### src/rtl/fx3_thread_sequencer_if.sv
// Stream/DMA handshake bundle between the word source and the thread sequencer.
// Latency: none; pure signal grouping.
// Backpressure: read_ready/data_available pair; dma_rdy and enable gate burst start only.
interface fx3_thread_sequencer_if #(
   parameter int DATA_W      = 32,
   parameter int NUM_THREADS = 2
);
   logic                   enable;
   logic [DATA_W-1:0]      data_in;
   logic                   data_available;
   logic [NUM_THREADS-1:0] dma_rdy;
   logic                   read_ready;
   logic [1:0]             thread_id;
   logic [DATA_W-1:0]      data_out;
   logic                   data_valid;
   logic                   data_last;
   logic [15:0]            word_count;
   logic [31:0]            burst_count;

   // Source / DMA side: drives the request inputs, observes the sequencer.
   modport master (
      output enable, data_in, data_available, dma_rdy,
      input  read_ready, thread_id, data_out, data_valid, data_last, word_count, burst_count
   );

   // Sequencer side.
   modport slave (
      input  enable, data_in, data_available, dma_rdy,
      output read_ready, thread_id, data_out, data_valid, data_last, word_count, burst_count
   );
endinterface

### src/rtl/fx3_thread_sequencer.sv
// Round-robin DMA thread sequencer: moves fixed-length bursts from a word stream, one thread at a time.
// Latency: an accepted word appears on data_out with data_valid one cycle after acceptance.
// Backpressure: read_ready only in READ; source stalls via data_available; enable/dma_rdy only gate burst start.
module fx3_thread_sequencer #(
   parameter int DATA_W      = 32,
   parameter int NUM_THREADS = 2,
   parameter int BURST_LEN   = 4092
) (
   input logic                   aclk,
   input logic                   aresetn,
   fx3_thread_sequencer_if.slave bus
);

   typedef enum logic [1:0] {
      START   = 2'd0,
      WAIT    = 2'd1,
      REQUEST = 2'd2,
      READ    = 2'd3
   } state_t;

   localparam logic [15:0] LAST_WC     = 16'(BURST_LEN - 1);
   localparam logic [1:0]  LAST_THREAD = 2'(NUM_THREADS - 1);

   state_t            state_q, state_d;
   logic [1:0]        thread_id_q, thread_id_d;
   logic [DATA_W-1:0] data_out_q, data_out_d;
   logic              data_valid_q, data_valid_d;
   logic              data_last_q, data_last_d;
   logic [15:0]       word_count_q, word_count_d;
   logic [31:0]       burst_count_q, burst_count_d;

   logic [3:0]        rdy_pad;
   logic              thread_rdy;
   logic              read_ready;
   logic              accept;
   logic              burst_done;

   // Widen dma_rdy to the full thread_id range so out-of-range threads read as not ready.
   always_comb begin
      rdy_pad                    = '0;
      rdy_pad[NUM_THREADS-1:0]   = bus.dma_rdy;
   end

   assign thread_rdy = rdy_pad[thread_id_q];
   assign read_ready = (state_q == READ);
   assign accept     = read_ready & bus.data_available;
   assign burst_done = accept & (word_count_q == LAST_WC);

   // Next-state: start conditions are looked at only in WAIT, so a burst in flight always completes.
   always_comb begin
      state_d = state_q;
      case (state_q)
         START:   state_d = WAIT;
         WAIT:    if (bus.enable && thread_rdy && bus.data_available) state_d = REQUEST;
         REQUEST: state_d = READ;
         READ:    if (burst_done) state_d = WAIT;
         default: state_d = START;
      endcase
   end

   // Datapath next-state: capture accepted word, count words, close burst and rotate thread.
   always_comb begin
      thread_id_d   = thread_id_q;
      data_out_d    = data_out_q;
      data_valid_d  = accept;
      data_last_d   = burst_done;
      word_count_d  = word_count_q;
      burst_count_d = burst_count_q;
      if (accept) begin
         data_out_d   = bus.data_in;
         word_count_d = word_count_q + 16'd1;
      end
      if (burst_done) begin
         word_count_d  = '0;
         burst_count_d = burst_count_q + 32'd1;
         thread_id_d   = (thread_id_q == LAST_THREAD) ? 2'd0 : thread_id_q + 2'd1;
      end
   end

   // State and datapath registers; reset discards any partial burst.
   always_ff @(posedge aclk or negedge aresetn) begin
      if (!aresetn) begin
         state_q       <= START;
         thread_id_q   <= '0;
         data_out_q    <= '0;
         data_valid_q  <= 1'b0;
         data_last_q   <= 1'b0;
         word_count_q  <= '0;
         burst_count_q <= '0;
      end else begin
         state_q       <= state_d;
         thread_id_q   <= thread_id_d;
         data_out_q    <= data_out_d;
         data_valid_q  <= data_valid_d;
         data_last_q   <= data_last_d;
         word_count_q  <= word_count_d;
         burst_count_q <= burst_count_d;
      end
   end

   assign bus.read_ready  = read_ready;
   assign bus.thread_id   = thread_id_q;
   assign bus.data_out    = data_out_q;
   assign bus.data_valid  = data_valid_q;
   assign bus.data_last   = data_last_q;
   assign bus.word_count  = word_count_q;
   assign bus.burst_count = burst_count_q;

endmodule

### src/flat_wrapper.sv
// flat-port wrapper written by rule: the top's interface ports become plain ports
module fx3_thread_sequencer_flat 
#(
   parameter int DATA_W      = 32,
   parameter int NUM_THREADS = 2,
   parameter int BURST_LEN   = 4092
)
  (aclk, aresetn, bus_enable, bus_data_in, bus_data_available, bus_dma_rdy, bus_read_ready, bus_thread_id, bus_data_out, bus_data_valid, bus_data_last, bus_word_count, bus_burst_count);
  fx3_thread_sequencer_if #(.DATA_W(DATA_W), .NUM_THREADS(NUM_THREADS)) bus_i ();
  input logic aclk;
  input logic aresetn;
  input wire logic [$bits(bus_i.enable)-1:0] bus_enable;
  input wire logic [$bits(bus_i.data_in)-1:0] bus_data_in;
  input wire logic [$bits(bus_i.data_available)-1:0] bus_data_available;
  input wire logic [$bits(bus_i.dma_rdy)-1:0] bus_dma_rdy;
  output wire logic [$bits(bus_i.read_ready)-1:0] bus_read_ready;
  output wire logic [$bits(bus_i.thread_id)-1:0] bus_thread_id;
  output wire logic [$bits(bus_i.data_out)-1:0] bus_data_out;
  output wire logic [$bits(bus_i.data_valid)-1:0] bus_data_valid;
  output wire logic [$bits(bus_i.data_last)-1:0] bus_data_last;
  output wire logic [$bits(bus_i.word_count)-1:0] bus_word_count;
  output wire logic [$bits(bus_i.burst_count)-1:0] bus_burst_count;
  assign bus_i.enable = bus_enable;
  assign bus_i.data_in = bus_data_in;
  assign bus_i.data_available = bus_data_available;
  assign bus_i.dma_rdy = bus_dma_rdy;
  assign bus_read_ready = bus_i.read_ready;
  assign bus_thread_id = bus_i.thread_id;
  assign bus_data_out = bus_i.data_out;
  assign bus_data_valid = bus_i.data_valid;
  assign bus_data_last = bus_i.data_last;
  assign bus_word_count = bus_i.word_count;
  assign bus_burst_count = bus_i.burst_count;
  fx3_thread_sequencer #(.DATA_W(DATA_W), .NUM_THREADS(NUM_THREADS), .BURST_LEN(BURST_LEN)) u_core (.aclk(aclk), .aresetn(aresetn), .bus(bus_i));
endmodule
### config.mk
export PLATFORM = asap7
export DESIGN_NAME = fx3_thread_sequencer_flat
export DESIGN_NICKNAME = d
export VERILOG_FILES = /design/src/rtl/fx3_thread_sequencer_if.sv /design/src/rtl/fx3_thread_sequencer.sv /design/src/flat_wrapper.sv
export SDC_FILE = /design/constraint.sdc
export NUM_CORES = 1
export LEC_CHECK = 0
export BUFFER_PORTS_ARGS = -buffer_cell BUFx4_ASAP7_75t_R
export CAP_MARGIN = 15
export CORE_ASPECT_RATIO = 1.75
export CORE_MARGIN = 2
export CORE_UTILIZATION = 55
export CORNER = TC
export CTS_BUF_LIST = BUFx8_ASAP7_75t_R
export CTS_CLUSTER_DIAMETER = 25
export DETAILED_ROUTE_END_ITERATION = 16
export PLACE_DENSITY = 0.83
export SLEW_MARGIN = 20
export SYNTH_ARGS = -nofsm -noshare
export SYNTH_HDL_FRONTEND = slang
export SYNTH_SLANG_ARGS = --single-unit
### constraint.sdc
# times in ps, capacitances in fF
create_clock -name aclk -period 395 [get_ports aclk]
set_input_delay 19.75 -clock aclk [delete_from_list [all_inputs] [get_ports aclk]]
set_output_delay 19.75 -clock aclk [all_outputs]
set_load 2 [all_outputs]
==> flow_metrics.env, run 1 <==
export IMPL_grt_max_degree=87
export IMPL_cts_setup_buffers=0
export IMPL_layout_nets=646
export IMPL_hold_viol_final=14
export IMPL_r2r_slack_ps=40
export IMPL_fp_row_count=50
export IMPL_drt_wl_total_um=1370
export IMPL_critPathKind="reg2reg"
export IMPL_synth_common_cells="88 x INVx1, 86 x DFFASRHQNx1, 37 x AND3x1"
export IMPL_ir_worst_vdd_mv=2.79
export IMPL_r2r_cells=5
export IMPL_syn_to_final_growth_pct=34.3
export IMPL_fin_ws_ps=39.6
export IMPL_final_layout_size_suffix_gt1_share_pct=32.1
export IMPL_clk_insertion_delay_late_ps=55
export IMPL_p_per_area_nw_per_um2=7800
export IMPL_fmaxAchievable_mhz=2810
export IMPL_cts_htree_levels=3
export IMPL_core_um2=106
export IMPL_synthCells=399
export IMPL_tightestPinTransition_ps=219
export IMPL_relSlewSlack_pct=31.6
export IMPL_cts_tree="done"
export IMPL_drc=0
export IMPL_clockRootBuffer="BUFx8"
export IMPL_cp_start_kind="flop"
export IMPL_clockBufferDepth=2
export IMPL_synth_avg_cell_area_um2=0.151
export IMPL_ys_warn_count=1
export IMPL_yosys_area_top_type_share_pct=54.0
export IMPL_drv_slew=0
export IMPL_p_leak_nw=54.2
export IMPL_routed_wl_m4_um=165
export IMPL_num_vias=4371
export IMPL_portBuffers=122
export IMPL_synth_most_common_cell="INVx1"
export IMPL_wl_per_cell_um=1.92
export IMPL_overflow=0
export IMPL_fin_setup_tns_ps=0
export IMPL_ys_seq_area_share_pct=54.0
export IMPL_wl_m2_um=425
export IMPL_viasPerCell=6.13
export IMPL_rsz0062_at_grt="no"
export IMPL_die_height_um=17.9
export IMPL_drtIter0Drc=154
export IMPL_dieArea_um2=213
export IMPL_synth_flop_cell="DFFASRHQNx1"
export IMPL_skew_ps=4.26
export IMPL_synth_seq_cells=86
export IMPL_holdWs_ps=-4.27
export IMPL_cts_resized=0
export IMPL_cts_made_buffers=9
export IMPL_cap_violations=0
export IMPL_status="finished with violations"
export IMPL_ant_nets=0
export IMPL_route_m3_wl_um=706
export IMPL_dp_cells=697
export IMPL_setup_viol=0
export IMPL_pre_cts_slack_ps=46.7
export IMPL_critPathLaunch="u_core.bus.burst_count[0]$_DFFE_PN0P_"
export IMPL_drt_first_pass_iters=3
export IMPL_io_pins=123
export IMPL_cp_end_kind="flop"
export IMPL_grt_pass1_wl_um=2110
export IMPL_async_flop_share_pct=100
export IMPL_final_cells=713
export IMPL_grtUsageTotal_pct=7.74
export IMPL_synth_area_um2=60.3
export IMPL_hp_class="in2async"
export IMPL_yosysTopAreaCell="DFFASRHQNx1"
export IMPL_clk_pin_slew_worst_paths_ps=17
export IMPL_dieWidth_um=11.9
export IMPL_postCtsHoldBufs=0
export IMPL_min_period_ps=355
export IMPL_register_area_um2=32.6
export IMPL_path_max_fanout=12
export IMPL_antennaDiodeCount=0
export IMPL_start_util_pct=57.1
export IMPL_cts_sinks=86
export IMPL_cp_arrival_ps=391
export IMPL_violations="hold timing"
export IMPL_required_ps=430
export IMPL_yosys_top_cells_area="DFFASRHQNx1 54%, XNOR2x2 8.8%, INVx1 6.4%, AND3x1 5.4%, AO21x1 5.1%"
export IMPL_timing_rr_end="u_core.bus.burst_count[27]$_DFFE_PN0P_"
export IMPL_ys_types=25
export IMPL_r2r_start="u_core.bus.burst_count[0]$_DFFE_PN0P_"
export IMPL_grt_pass1_vias=4087
export IMPL_dp_hpwl_um=1060
export IMPL_gp_congestion=0.587
export IMPL_multi_input_area_um2=22.5
export IMPL_fill_cells=530
export IMPL_final_period_utilization_pct=90.0
metrics by stage:
stage	cell area [µm²]	total power (W)	util [%]
3_5_place_dp	78.7	0.000447	74.4
6_report	81.0	0.000632	76.6
4_1_cts	81.0	0.000637	76.6
5_1_grt	81.0	0.000653	76.6
2_1_floorplan	64.0	0.000368	-
3_3_place_gp	78.7	0.000444	74.4
registers in the layout, indices dropped and copies added, names as in the netlist:
name	count
u_core.bus.data_valid	1
u_core.bus.burst_count	32
u_core.state_q	2
u_core.bus.word_count	16
u_core.bus.data_last	1
u_core.bus.thread_id	2
u_core.bus.data_out	32
where the power goes:
part           internal, W  switching (W)  total [W]
clock             0.000106      0.0000860   0.000192
sequential        0.000239      0.0000227   0.000262
combinational    0.0000972      0.0000817   0.000179
worst max-delay path: stages, from the launching register on:
cell         delay, ps
DFFASRHQNx1         72
OR3x2               49
OR5x1               49
OR4x1               74
OR5x1               59
XNOR2x2             31
layout by cell type, fill, tap and decap left out:
| master | count |
|---|---|
| DFFASRHQNx1 | 86 |
| AND4x1 | 2 |
| OA21x2 | 2 |
| NOR3x1 | 1 |
| OR3x1 | 23 |
| OR5x1 | 14 |
| XNOR2x1 | 10 |
| OR4x1 | 20 |
| NAND2x1 | 3 |
| AND3x1 | 37 |
| AO21x1 | 35 |
| AND2x2 | 9 |
| TIEHIx1 | 86 |
| INVx3 | 2 |
| OR2x2 | 5 |
| BUFx4 | 122 |
| BUFx8 | 12 |
| OR3x2 | 1 |
| OR5x2 | 1 |
| INVx1 | 89 |
| INVx2 | 3 |
| AND5x1 | 1 |
| OAI21x1 | 3 |
| NOR2x1 | 6 |
| BUFx3 | 5 |
| XNOR2x2 | 33 |
| OR4x2 | 2 |
layer usage:
| layer | part of all wire [%] | global-route usage [%] |
|---|---|---|
| M2 | 31 | 15.0 |
| M3 | 52 | 16.2 |
| M4 | 12 | 3.43 |
| M5 | 5.2 | 3.09 |
| M6 | 0 | 0 |
| M7 | 0 | 0 |
how the worst max path moves through the flow:
stage          slack, ps                                endpoint
4_1_cts               42  u_core.bus.burst_count[14]$_DFFE_PN0P_
3_5_place_dp          47  u_core.bus.burst_count[14]$_DFFE_PN0P_
2_1_floorplan         72  u_core.bus.burst_count[18]$_DFFE_PN0P_
6_report              40  u_core.bus.burst_count[27]$_DFFE_PN0P_
3_3_place_gp          51  u_core.bus.burst_count[14]$_DFFE_PN0P_
5_1_grt               34  u_core.bus.burst_count[14]$_DFFE_PN0P_
final cells by class:
class,instances,share of cell area (%)
timing repair buffer,127,15.9
tap,100,3.60
multi-input combinational,208,27.8
sequential,86,40.2
tie,86,4.64
inverter,90,4.89
clock buffer,12,2.59
clock inverter,4,0.306
logic make-up after synthesis:
kind of cell / Yosys count / share of synthesized area, %
xor+xnor: 43 / 11.7
other cells: 1 / 0.0725
flops: 86 / 54.0
buf+inv: 104 / 8.51
simple gates: 125 / 19.7
compound gates: 40 / 5.99
Power figures use the tool's default switching activity.
==> inputs of run 2 (changes only) <==
Settings changed: CORE_ASPECT_RATIO 1.75 to 0.6, GPL_ROUTABILITY_DRIVEN set to 1.
==> run 2 against run 1 <==
Net effect:
- the run now ends clean
- clock power down 8%
- fmax fell by 0.94%
- setup slack worse by 3.4 ps
- sequential power about the same
- via count grew 1.4%
- non-clock buffer count increased by 1
- cell area down 1.8%
- clock skew about the same
- largest power group unchanged
==> flow_metrics.env, run 2 (synthesis results as in run 1) <==
export IMPL_status="finished, final reports clean"
export IMPL_dieArea_um2=212
export IMPL_fin_setup_tns_ps=0
export IMPL_r2r_cells=5
export IMPL_cts_htree_levels=3
export IMPL_fp_row_count=29
export IMPL_pre_cts_slack_ps=41.2
export IMPL_slowest_stage="OR5x1"
export IMPL_grt_max_degree=87
export IMPL_cts_setup_buffers=0
export IMPL_gp_congestion=0.550
export IMPL_crit_cells=5
export IMPL_final_layout_size_suffix_gt1_share_pct=32.1
export IMPL_relSlewSlack_pct=24.6
export IMPL_ir_worst_vdd_mv=2.78
export IMPL_critPathKind="reg2reg"
export IMPL_clockRootBuffer="BUFx8"
export IMPL_endpoint="u_core.bus.burst_count[14]$_DFFE_PN0P_"
export IMPL_wl_per_cell_um=2.03
export IMPL_drtIter0Drc=171
export IMPL_critical_path_top_delay_family="simple AND/OR/NAND/NOR gates"
export IMPL_viasPerCell=6.61
export IMPL_drv_slew=0
export IMPL_grt_pass1_vias=4132
export IMPL_cts_sinks=86
export IMPL_power_w=0.000618
export IMPL_hp_start="bus_dma_rdy[1]"
export IMPL_postCtsHoldBufs=0
export IMPL_cp_end_kind="flop"
export IMPL_cap_violations=0
export IMPL_io_pins=123
export IMPL_start_util_pct=57.3
export IMPL_holdWs_ps=2.09
export IMPL_crit_chain="OR3x2, OR4x1, OR5x1, OR5x1, XNOR2x2"
export IMPL_clk_insertion_delay_late_ps=55
export IMPL_final_cells=671
export IMPL_fin_ws_ps=36.2
export IMPL_skew_ps=4.23
export IMPL_tightestPinTransition_ps=241
export IMPL_cts_tree="done"
export IMPL_fill_cells=548
export IMPL_fmaxAchievable_mhz=2790
export IMPL_clk_pin_slew_worst_paths_ps=19
export IMPL_cp_arrival_ps=395
export IMPL_critPathLaunch="u_core.bus.burst_count[0]$_DFFE_PN0P_"
export IMPL_cp_start_kind="flop"
export IMPL_min_period_ps=359
export IMPL_p_leak_nw=53.8
export IMPL_portBuffers=122
export IMPL_clockBufferDepth=2
export IMPL_route_m3_wl_um=620
export IMPL_syn_to_final_growth_pct=32.0
export IMPL_num_vias=4434
export IMPL_cts_resized=0
export IMPL_grtUsageTotal_pct=7.93
export IMPL_r2r_start="u_core.bus.burst_count[0]$_DFFE_PN0P_"
export IMPL_hp_class="in2reg"
export IMPL_hold_viol_final=0
export IMPL_drt_wl_total_um=1360
export IMPL_rsz0062_at_grt="no"
export IMPL_antennaDiodeCount=0
export IMPL_layout_nets=647
export IMPL_die_height_um=12.1
export IMPL_r2r_slack_ps=36
export IMPL_required_ps=431
export IMPL_grt_pass1_wl_um=2180
export IMPL_dieWidth_um=17.5
export IMPL_crit_buf_inv=0
export IMPL_ant_nets=0
export IMPL_overflow=0
export IMPL_cp_common_cell="OR5x1"
export IMPL_setup_viol=0
export IMPL_path_max_fanout=11
export IMPL_routed_wl_m4_um=181
export IMPL_p_per_area_nw_per_um2=7760
export IMPL_core_um2=105
export IMPL_max_stage_delay_ps=82
export IMPL_final_period_utilization_pct=90.8
export IMPL_timing_rr_end="u_core.bus.burst_count[14]$_DFFE_PN0P_"
export IMPL_final_cell_mix="122 x BUFx4, 89 x INVx1, 86 x DFFASRHQNx1, 86 x TIEHIx1, 37 x AND3x1"
export IMPL_wl_m2_um=477
export IMPL_drc=0
export IMPL_drt_first_pass_iters=4
export IMPL_layout_commonest_cell="BUFx4"
export IMPL_dp_hpwl_um=1070
export IMPL_dp_cells=655
export IMPL_cts_made_buffers=9
==> run 2: changes by cell type in the layout (fill, tap and decap cells not counted), sizes merged <==
| cell | previous run | this run |
|---|---|---|
| BUF | 139 | 138 |
| INV | 94 | 95 |
==> run 2: how the worst min path moves through the flow <==
stage                                                  endpoint  slack (ps)  cells after the start
final                             u_core.state_q[0]$_DFFE_PN0P_           2                      3
after global routing              u_core.state_q[0]$_DFFE_PN0P_         0.8                      3
after CTS                         u_core.state_q[0]$_DFFE_PN0P_           1                      3
after detailed placement          u_core.state_q[1]$_DFFE_PN0P_          60                      1
after global placement            u_core.state_q[1]$_DFFE_PN0P_          58                      1
after floorplan           u_core.bus.burst_count[0]$_DFFE_PN0P_          -1                      0
==> run 2: layout make-up <==
type	instances	area [µm²]	area share (%)
timing repair buffer	128	13.0	16.3
clock inverter	5	0.321	0.403
clock buffer	10	1.75	2.20
inverter	90	3.97	4.98
multi-input combinational	208	22.5	28.3
tap	58	1.69	2.12
sequential	86	32.6	41.0
tie	86	3.76	4.73
==> run 2: where the power goes <==
part           internal (W)  total [W]  switching [W]
registers          0.000239   0.000262      0.0000228
logic             0.0000973   0.000180      0.0000822
clock network     0.0000899   0.000177      0.0000866
==> run 2: worst min-delay path: cells and delay by family <==
| kind | cells | cell delay [ps] |
|---|---|---|
| AND/OR/NAND/NOR | 1 | 11 |
| AO/OA/AOI/OAI | 1 | 19 |
| buffers and inverters | 1 | 19 |
==> run 2: per-stage QoR <==
| step | instance area (µm²) | utilization, % |
|---|---|---|
| 2_1_floorplan | 64.0 | - |
| 3_3_place_gp | 77.4 | 73.6 |
| 3_5_place_dp | 77.4 | 73.6 |
| 4_1_cts | 79.5 | 75.5 |
| 5_1_grt | 79.6 | 75.6 |
| 6_report | 79.6 | 75.6 |
==> run 2: metal layers <==
| layer | up-vias | share of wire, % | global-route usage (%) |
|---|---|---|---|
| M1 | 1614 | - | - |
| M2 | 2355 | 35 | 18.0 |
| M3 | 374 | 46 | 14.7 |
| M4 | 91 | 13 | 3.58 |
| M5 | 0 | 6.1 | 2.89 |
| M6 | 0 | 0 | 0 |
| M7 | - | 0 | 0 |
